<file path="src/rtl/param_updown_counter.sv">
// Parameterised up/down counter with prescaler, load, hold and
// selectable wrap/saturate behaviour at the 0 and MAX_VAL bounds.
module param_updown_counter #(
  parameter int WIDTH   = 8,
  parameter int MAX_VAL = 255,
  parameter int DIV     = 1
) (
  input  logic             clk,
  input  logic             rst_n,
  input  logic             up,
  input  logic             down,
  input  logic             hold,
  input  logic             load,
  input  logic [WIDTH-1:0] load_val,
  input  logic             sat_mode,
  output logic [WIDTH-1:0] count,
  output logic             at_max,
  output logic             at_min,
  output logic             wrap,
  output logic             sat
);

  localparam logic [WIDTH-1:0] MAX_CNT = WIDTH'(MAX_VAL);

  logic [WIDTH-1:0] r_count;
  logic             r_wrap;
  logic             r_sat;
  logic             w_qualified;
  logic             w_tick;

  // A cycle only counts towards the prescaler when exactly one direction is
  // requested and neither load nor hold overrides it.
  assign w_qualified = !load && !hold && (up ^ down);

  generate
    if (DIV > 1) begin : g_prescale
      localparam int             PW       = $clog2(DIV);
      localparam logic [PW-1:0]  PRE_LAST = PW'(DIV - 1);

      logic [PW-1:0] r_prescale;

      assign w_tick = w_qualified && (r_prescale == PRE_LAST);

      // Prescaler counts qualified cycles; cleared by reset, load and on each tick.
      always_ff @(posedge clk or negedge rst_n) begin
        if (!rst_n) begin
          r_prescale <= '0;
        end else if (load || w_tick) begin
          r_prescale <= '0;
        end else if (w_qualified) begin
          r_prescale <= r_prescale + PW'(1);
        end
      end
    end else begin : g_no_prescale
      assign w_tick = w_qualified;
    end
  endgenerate

  // Count register plus one-cycle wrap/sat pulses; load is clamped to MAX_VAL.
  always_ff @(posedge clk or negedge rst_n) begin
    if (!rst_n) begin
      r_count <= '0;
      r_wrap  <= 1'b0;
      r_sat   <= 1'b0;
    end else begin
      r_wrap <= 1'b0;
      r_sat  <= 1'b0;
      if (load) begin
        r_count <= (load_val > MAX_CNT) ? MAX_CNT : load_val;
      end else if (w_tick) begin
        if (up) begin
          if (r_count == MAX_CNT) begin
            if (sat_mode) begin
              r_sat <= 1'b1;
            end else begin
              r_count <= '0;
              r_wrap  <= 1'b1;
            end
          end else begin
            r_count <= r_count + WIDTH'(1);
          end
        end else begin
          if (r_count == '0) begin
            if (sat_mode) begin
              r_sat <= 1'b1;
            end else begin
              r_count <= MAX_CNT;
              r_wrap  <= 1'b1;
            end
          end else begin
            r_count <= r_count - WIDTH'(1);
          end
        end
      end
    end
  end

  assign count  = r_count;
  assign wrap   = r_wrap;
  assign sat    = r_sat;
  assign at_max = (r_count == MAX_CNT);
  assign at_min = (r_count == '0);

endmodule

</file>
<file path="config.mk">
export PLATFORM = asap7
export DESIGN_NAME = param_updown_counter
export DESIGN_NICKNAME = d
export VERILOG_FILES = /design/src/rtl/param_updown_counter.sv
export SDC_FILE = /design/constraint.sdc
export NUM_CORES = 1
export LEC_CHECK = 0
export ABC_AREA = 1
export CAP_MARGIN = 20
export CORE_AREA = 0.8 0.8 7.6 7.8
export CORNER = TC
export DETAILED_ROUTE_END_ITERATION = 6
export DIE_AREA = 0 0 8.4 8.6
export DONT_BUFFER_PORTS = 1
export HOLD_SLACK_MARGIN = 2.0
export PLACE_DENSITY = 0.59
export SETUP_SLACK_MARGIN = 10.0
export SLEW_MARGIN = 20
export SYNTH_ARGS = -nofsm -noshare
export SYNTH_HDL_FRONTEND = slang
export SYNTH_SLANG_ARGS = --single-unit
</file>
<file path="constraint.sdc">
# times in ps, capacitances in fF
create_clock -name clk -period 400 [get_ports clk]
set_input_delay 40 -clock clk [delete_from_list [all_inputs] [get_ports clk]]
set_output_delay 40 -clock clk [all_outputs]
set_load 1 [all_outputs]
</file>
==> results of run 1 <==
## per-stage QoR
step                      power (mW)  instance area [um^2]
after detailed placement      0.0824                  16.8
final                          0.110                  17.4
after CTS                      0.110                  17.4
after floorplan               0.0819                  15.8
after global routing           0.114                  17.4
after global placement        0.0821                  16.8
## routing by layer
layer	track usage [%]	vias to the layer above	wire length [um]
M3	12.3	47	159
M4	1.72	17	22
M5	2.67	0	18
M2	11.0	592	110
M1	-	423	-
M7	0	-	0
M6	0	0	0
## cell type report
type / instances / area share [%]
Timing Repair Buffer: 3 / 1.26
Sequential cell: 10 / 21.8
Inverter: 17 / 4.53
Tie cell: 10 / 2.52
Tap cell: 50 / 8.40
Clock buffer: 4 / 2.27
Multi-Input combinational cell: 96 / 59.2
## power by group through the flow
stage | Sequential, mW | Combinational (mW) | Clock, mW
final | 0.0356 | 0.0470 | 0.0269
after global routing | 0.0361 | 0.0498 | 0.0284
after detailed placement | 0.0362 | 0.0461 | 0
after CTS | 0.0356 | 0.0474 | 0.0271
after floorplan | 0.0325 | 0.0494 | 0
after global placement | 0.0362 | 0.0459 | 0
## cell families (layout without fill, tap and decap cells)
group / Yosys count / in the layout / synth area share, %
and+or+nand+nor: 52 / 52 / 33.6
AOI/OAI and AO/OA: 39 / 39 / 28.1
buffers and inverters: 22 / 24 / 8.16
DFF: 10 / 10 / 24.7
xor gates and xnor gates: 5 / 5 / 5.22
other: 1 / 10 / 0.285
## registers in the layout, indices dropped and copies added (netlist names)
| name | count |
|---|---|
| wrap | 1 |
| sat | 1 |
| count | 8 |
## repair_timing
item | CTS | global route
gates resized for setup | 0 | 0
hold buffers | 3 | 0
hold endpoints to repair | 11 | 0
endpoints found under the setup margin | 0 | 0
## placed cells by master, fill, tap and decap left out
cell type / instances
DFFASRHQNx1: 10
NOR3x1: 1
NOR2x2: 2
OR3x1: 1
INVx2: 3
OR2x2: 1
AO21x1: 7
NOR2x1: 13
BUFx8: 1
TIEHIx1: 10
OAI21x1: 16
OR4x1: 1
NAND2x1: 19
INVx1: 14
AND4x1: 1
NAND3x1: 3
XNOR2x2: 1
AND2x2: 7
AOI21x1: 14
XOR2x2: 4
NAND2x2: 2
OA21x2: 2
AND2x4: 1
BUFx2: 6
## worst paths after layout
check	to
max	count[4]
min	sat
max reg2reg	count[4]
min reg2reg	count[6]
max in group asynchronous	count[1]
min in group asynchronous	count[4]
==> results.ini, run 1 <==
[run_status]
run_status=finished clean

[placed_design]
dp_hpwl_um=250
pre_cts_slack_ps=103
gp_congestion=0.490
port-buffer-count=0
dpl.cell_count=183

[synth]
synth_top_cell_area_share_pct=24.7
synth_cell_types=25
ys_warn_count=1
synth_flop_cell=DFFASRHQNx1
ys_ff_latch=10
synth_common_cells=NAND2x1 (19), OAI21x1 (16), AOI21x1 (14), INVx1 (14), NOR2x1 (13)
seq_area_frac_synth_pct=24.7
synth_area_per_cell_um2=0.119
async_flop_share_pct=100
netlist_area_um2=15.4
yosysMostFrequentCell=NAND2x1
netlist_instances=129
synth_top_cell_by_area=DFFASRHQNx1
yosys-top-cells-area=DFFASRHQNx1 (25%), OAI21x1 (12%), NAND2x1 (11%), AOI21x1 (11%), NOR2x1 (7.4%)

[cells_and_area]
multiInputGateArea_um2=10.3
seqCellArea_um2=3.79
area_growth_pct=13.0
fill_cells=235
diodes=0
fin_cells=190
final_util_pct=38.1
drive_gt1_share_pct=21.4
fin_nets=156

[timing]
finalSetupViolCount=0
drv_slew=0
tightest_slew_ps=90.6
finalHoldViolCount=0
clock.fmax_mhz=3370
holdWs_ps=6.54
slew_headroom_pct=71.7
period_needed_ps=297
rsz0062_at_grt=false
setup_ws_ps=103
fin_crit_sh_pct=74.3
final.setup.tns_ps=0
fin_skew_ps=2.55

[setup_path]
worstSetupPathType=flip-flop to flip-flop
path_cells=AND2x4, NAND2x1, NOR2x1, NAND3x1, INVx1, OAI21x1, NAND2x1, OAI21x1
regToRegStartpoint=count[0]
crit_path_end_kind=flip-flop
rrSetupSlack_ps=103
worstPathMaxFanout=7
required_ps=421
start_kind=flip-flop
critPathTopFamily=simple AND/OR/NAND/NOR gates
path_buf_inv=1
startpoint=count[0]
crit_slowest_cell=DFFASRHQNx1
cpPeakStageDelay_ps=76
r2r_cells=8
path_depth=8
critPathArrivalTime_ps=318

[clock_tree]
cts_sinks=10
clk_latency_ps=40
cts_tree=built
clkTransAtPathRegs_ps=21
cts-root-buf=BUFx2
cts_setup_buffers=0
clock_tree.buffer_depth=2
ctsHtreeMaxLevel=1
cts_buffers=3

[pwr]
seqPwrFrac_pct=32.5
internal_power_mw=0.0630
p_leak_nw=10.4
power_density_mw_per_mm2=6310
ir_drop_uv=1230
clock_power_share_pct=24.6
p_sw_share_pct=42.5
p_comb_share_pct=42.9
p_sw_mw=0.0466

[min_path]
hp-class=input pin to flip-flop
hold_start=sat_mode
hold_path_depth=2

[drt]
drtAntennaViolNets=0
first_iter_violations=15
wire_per_inst_um=1.63
drc=0
vias=1079
routed_wl_um=309
vias_per_cell=5.68
drtPass1Iterations=2

[floorplan]
pin_count=27
initial_core_util_pct=33.7
placementRows=25
dieArea_um2=72.2
core_area_um2=45.6
die_y_um=8.60
die_w_um=8.40

[flow_run]
maxCapViolCount=0

[grt]
grt_pass1_vias=1115
grt_pass1_wl_um=517
grt_overflow=0
grtUsageTotal_pct=5.74
grt_max_degree=16

(Power assumes the default switching activity.)
==> run 2, diff against run 1 <==
--- a/config.mk
+++ b/config.mk
@@ -5,12 +5,12 @@
 export SDC_FILE = /design/constraint.sdc
 export NUM_CORES = 1
 export LEC_CHECK = 0
-export ABC_AREA = 1
+export ABC_AREA = 0
 export CAP_MARGIN = 20
-export CORE_AREA = 0.8 0.8 7.6 7.8
+export CORE_AREA = 0.8 0.8 7 7.2
 export CORNER = TC
 export DETAILED_ROUTE_END_ITERATION = 6
-export DIE_AREA = 0 0 8.4 8.6
+export DIE_AREA = 0 0 7.8 8
 export DONT_BUFFER_PORTS = 1
 export HOLD_SLACK_MARGIN = 2.0
 export PLACE_DENSITY = 0.59
==> constraint.sdc (replaced) <==
# times in ps, capacitances in fF
create_clock -name clk -period 290 [get_ports clk]
set_input_delay 29 -clock clk [delete_from_list [all_inputs] [get_ports clk]]
set_output_delay 29 -clock clk [all_outputs]
set_load 1 [all_outputs]
==> run 2 against run 1 <==
Effect of this change: wire length down 12%; design area down 4.9%; largest cell class unchanged; via count down 6.7%; die area down 14%; setup slack worse by 89 ps.
==> results.ini, run 2 <==
[run_status]
run_status=finished clean

[cells_and_area]
multiInputGateArea_um2=7.74
layout_common_cells=BUFx2 (19), INVx1 (13), DFFASRHQNx1 (10), TIEHIx1 (10), BUFx3 (10)
fill_cells=205
largest_reg_flops=8
mostFrequentLayoutCell=BUFx2
drive_gt1_share_pct=46.1
fin_nets=144
stdcell_area_um2=16.5
seqCellArea_um2=3.79
fin_cells=174
area_growth_pct=29.8
diodes=0

[pwr]
p_sw_mw=0.0418
p_sw_share_pct=33.8
ir_drop_uv=1760
power.total_mw=0.124
seqPwrFrac_pct=30.5
power_density_mw_per_mm2=7480
p_leak_nw=11.1
p_comb_share_pct=39.3
clock_power_share_pct=30.1
internal_power_mw=0.0818

[clock_tree]
clk_latency_ps=40
clock_tree.buffer_depth=2
cts-root-buf=BUFx2
cts_buffers=3
clkTransAtPathRegs_ps=22
ctsHtreeMaxLevel=1
cts_sinks=10
cts_tree=built
cts_resized=0

[timing]
period_needed_ps=276
finalHoldViolCount=0
rsz0062_at_grt=true
finalSetupViolCount=0
fin_skew_ps=2.98
setup_ws_ps=14.3
tightest_slew_ps=84.3
fin_crit_sh_pct=95.1
drv_slew=0
clock.fmax_mhz=3630
slew_headroom_pct=73.6
holdWs_ps=4.65

[setup_path]
worstSetupPathType=flip-flop to flip-flop
start_kind=flip-flop
path_cells=AND4x2, AND5x2, AOI211x1, BUFx6f, OR3x1, OA211x2
required_ps=328
cpPeakStageDelay_ps=65
crit_path_end_kind=flip-flop
critPathArrivalTime_ps=313
worstPathMaxFanout=8
crit_slowest_cell=DFFASRHQNx1

[placed_design]
gp_congestion=0.483
port-buffer-count=0
pre_cts_slack_ps=13.6
dp_hpwl_um=200
dpl.cell_count=151
postPlaceCellArea_um2=14.7

[floorplan]
core_area_um2=38.2
dieArea_um2=62.4
die_y_um=8
die_w_um=7.80
initial_core_util_pct=33.3
pin_count=27
placementRows=23

[synth]
ys_ff_latch=10
synth_cell_types=26
netlist_area_um2=12.7
synth_area_per_cell_um2=0.137
yosys-top-cells-area=DFFASRHQNx1 (30%), AO31x2 (9.2%), NAND3x1 (6.3%), XNOR2x2 (6.3%), AND2x2 (6.2%)
synth_flop_cell=DFFASRHQNx1
ys_warn_count=1
yosysMostFrequentCell=INVx1
async_flop_share_pct=100
synth_top_cell_area_share_pct=29.8
synth_top_cell_by_area=DFFASRHQNx1
netlist_instances=93
synth_common_cells=INVx1 (13), DFFASRHQNx1 (10), AND2x2 (9), AO21x1 (9), AND3x1 (7)
seq_area_frac_synth_pct=29.8

[drt]
routed_wl_um=272
vias=1007
first_iter_violations=26
drc=0
vias_per_cell=5.79
drtAntennaViolNets=0
drtPass1Iterations=4
wire_per_inst_um=1.56

[grt]
grt_pass1_vias=972
grt_overflow=0
grt_max_degree=16
grt_pass1_wl_um=439
grtUsageTotal_pct=5.61

[min_path]
hp-class=input pin to flip-flop

[flow_run]
maxCapViolCount=0

run 2: critical path, delay by kind of cell (launching register included):
kind / cells / cell delay, ps
AO/OA/AOI/OAI: 2 / 63
buffers and inverters: 1 / 32
flip-flops: 1 / 65
AND/OR/NAND/NOR: 3 / 111
run 2: worst paths after layout:
path                              from       end  slack, ps  depth (start not counted)
min in group asynchronous        rst_n  count[3]         17                          3
min                        load_val[0]  count[0]          5                          2
max                           count[0]  count[1]         14                          6
max reg2reg                   count[0]  count[1]         14                          6
max in group asynchronous        rst_n       sat        256                          3
min reg2reg                   count[7]      wrap        105                          3
run 2: power by group through the flow:
stage               Sequential, mW  Combinational (mW)  Clock, mW
finish                      0.0377              0.0486     0.0372
CTS                         0.0377              0.0464     0.0377
detailed placement          0.0386              0.0419          0
global placement            0.0385              0.0416          0
floorplan                   0.0397              0.0356          0
global route                0.0380              0.0511     0.0393
run 2: area by class of cell:
class | instances | area share, %
inverters | 14 | 3.80
tie cells | 10 | 2.65
well taps | 46 | 8.12
repair buffers | 27 | 13.2
multi-input cells | 63 | 46.9
flip-flops and latches | 10 | 22.9
clock buffers | 4 | 2.38
run 2: repair_timing:
action	in CTS	in global routing
setup buffers	0	3
endpoints found under the hold margin	18	0
setup endpoints to repair	0	2
hold buffers	15	0
run 2: stage by stage:
stage | utilization [%] | setup TNS, ps
3_5_place_dp | 38.4 | 0
4_1_cts | 42.3 | 0
5_1_grt | 43.2 | 0
3_3_place_gp | 38.4 | 0
2_1_floorplan | - | -62.3
6_report | 43.2 | 0
run 2: cells by family after synthesis:
group	count (synthesis)	share of synthesized area (%)
AND/OR/NAND/NOR	39	34.0
AO/OA/AOI/OAI	19	20.5
buffers and inverters	19	9.05
flip-flops	10	29.8
XOR/XNOR	5	6.30
other	1	0.344
run 2: layer usage:
| layer | global-route usage, % | wire length [um] | vias to the layer above |
|---|---|---|---|
| M1 | - | - | 380 |
| M2 | 12.3 | 99 | 538 |
| M3 | 11.0 | 127 | 70 |
| M4 | 1.71 | 29 | 19 |
| M5 | 2.50 | 15 | 0 |
| M6 | 0 | 0 | 0 |
| M7 | 0 | 0 | - |
==> run 3, diff against run 2 <==
--- a/config.mk
+++ b/config.mk
@@ -13,7 +13,6 @@
 export DIE_AREA = 0 0 7.8 8
 export DONT_BUFFER_PORTS = 1
 export HOLD_SLACK_MARGIN = 2.0
-export PLACE_DENSITY = 0.59
 export SETUP_SLACK_MARGIN = 10.0
 export SLEW_MARGIN = 20
 export SYNTH_ARGS = -nofsm -noshare
==> run 3 against run 2 <==
Effect of this change: non-clock buffer count down 3; total power fell by 10%; global-route usage down 0.30 points; register-to-register slack is essentially flat; utilization decreased by 0.19 points; critical endpoint is now count[2]; largest cell class unchanged; highest routed layer unchanged.
==> results.ini, run 3 (synthesized netlist as in run 2, its figures left out) <==
[run_status]
run_status=finished clean

[drt]
drtPass1Iterations=2
vias=999
drc=0
first_iter_violations=2
vias_per_cell=5.88
drtAntennaViolNets=0
routed_wl_um=266
wire_per_inst_um=1.56

[floorplan]
dieArea_um2=62.4
die_y_um=8
pin_count=27
core_area_um2=38.2
placementRows=23
die_w_um=7.80
initial_core_util_pct=33.3

[cells_and_area]
mostFrequentLayoutCell=BUFx2
area_growth_pct=29.2
seqCellArea_um2=3.79
drive_gt1_share_pct=46.0
fin_nets=141
diodes=0
layout_common_cells=BUFx2 (15), INVx1 (13), BUFx3 (11)
largest_reg_flops=8
fill_cells=194
final_util_pct=43.0
multiInputGateArea_um2=8.05

[setup_path]
critPathArrivalTime_ps=309
r2r_cells=6
crit_slowest_cell=DFFASRHQNx1
crit_path_end_kind=flip-flop
worstSetupPathType=flip-flop to flip-flop
start_kind=flip-flop
cpPeakStageDelay_ps=71
path_cells=AND2x2, AND5x2, AOI211x1, BUFx6f, OR3x1, OA211x2
required_ps=324
worstPathMaxFanout=8

[grt]
grt_overflow=0
grt_pass1_vias=951
grt_pass1_wl_um=421
grt_max_degree=16
grtUsageTotal_pct=5.31

[pwr]
seqPwrFrac_pct=33.6
p_comb_share_pct=44.4
p_leak_nw=10.8
internal_power_mw=0.0701
clock_power_share_pct=22.0
ir_drop_uv=1590
p_sw_share_pct=36.7
power_density_mw_per_mm2=6740
p_sw_mw=0.0407

[min_path]
hold_path_depth=2
hp-class=input pin to flip-flop

[timing]
tightest_slew_ps=83.8
fin_crit_sh_pct=94.7
clock.fmax_mhz=3640
final.setup.tns_ps=0
rsz0062_at_grt=true
period_needed_ps=275
holdWs_ps=2.74
drv_slew=0
finalSetupViolCount=0
slew_headroom_pct=73.8
finalHoldViolCount=0
fin_skew_ps=2.47

[clock_tree]
clkTransAtPathRegs_ps=19
ctsHtreeMaxLevel=1
clock_tree.buffer_depth=2
cts_sinks=10
cts_tree=built
clk_latency_ps=39
cts-root-buf=BUFx2
cts_buffers=3

[placed_design]
dp_hpwl_um=200
port-buffer-count=0
gp_congestion=0.496

[flow_run]
maxCapViolCount=0

==> run 3: cell types whose count changed in the layout (fill, tap and decap cells not counted) <==
cell / change
AND5x1: -1
BUFx3: +1
NOR3x2: +1
BUFx8: -1
NOR3x1: -1
AND5x2: +1
BUFx2: -4
==> run 3: area by class of cell <==
class,instances,area share (%)
multi-input combinational,63,48.9
sequential,10,23.0
timing repair buffer,24,12.1
tap,46,8.16
inverter,14,3.81
tie,10,2.66
clock buffer,3,1.33
==> run 3: worst paths after layout <==
kind | startpoint | endpoint | slack (ps)
min in group asynchronous | rst_n | count[3] | 12
max | count[6] | count[2] | 15
max in group asynchronous | rst_n | wrap | 232
min reg2reg | count[7] | count[7] | 105
min | load_val[6] | count[6] | 3
max reg2reg | count[6] | count[2] | 15
==> run 3: per-stage QoR <==
step                instances  worst slack, ps  power, mW  area, um^2
floorplan                 102            -13.5     0.0754        13.1
global placement          151             18.7     0.0801        14.7
detailed placement        151             14.7     0.0805        14.7
CTS                       162             14.8      0.107        15.5
global route              170             8.93      0.115        16.4
finish                    170             15.5      0.111        16.4
==> run 3: what timing repair did <==
item | CTS | global route
hold buffers | 8 | 3
endpoints found under the hold margin | 12 | 3
gates resized for setup | 0 | 2
setup endpoints to repair | 0 | 3
setup buffers | 0 | 4
==> run 3: routing by layer <==
layer / wire length, um / vias to the layer above / global-route usage (%)
M7: 0 / - / 0
M6: 0 / 0 / 0
M2: 83 / 534 / 11.0
M1: - / 372 / -
M3: 130 / 76 / 10.7
M4: 35 / 17 / 1.85
M5: 16 / 0 / 2.43
==> run 3: worst max-delay path, delay by kind of cell (launching register included) <==
family,cells,cell delay [ps]
AO/OA/AOI/OAI,2,63
buffers and inverters,1,32
flip-flops,1,71
AND/OR/NAND/NOR,3,103
==> run 3: power by group through the flow <==
| stage | clock network [mW] | logic (mW) | registers (mW) |
|---|---|---|---|
| 3_3_place_gp | 0 | 0.0419 | 0.0382 |
| 2_1_floorplan | 0 | 0.0356 | 0.0397 |
| 3_5_place_dp | 0 | 0.0423 | 0.0383 |
| 6_report | 0.0244 | 0.0492 | 0.0372 |
| 5_1_grt | 0.0257 | 0.0517 | 0.0375 |
| 4_1_cts | 0.0245 | 0.0450 | 0.0375 |
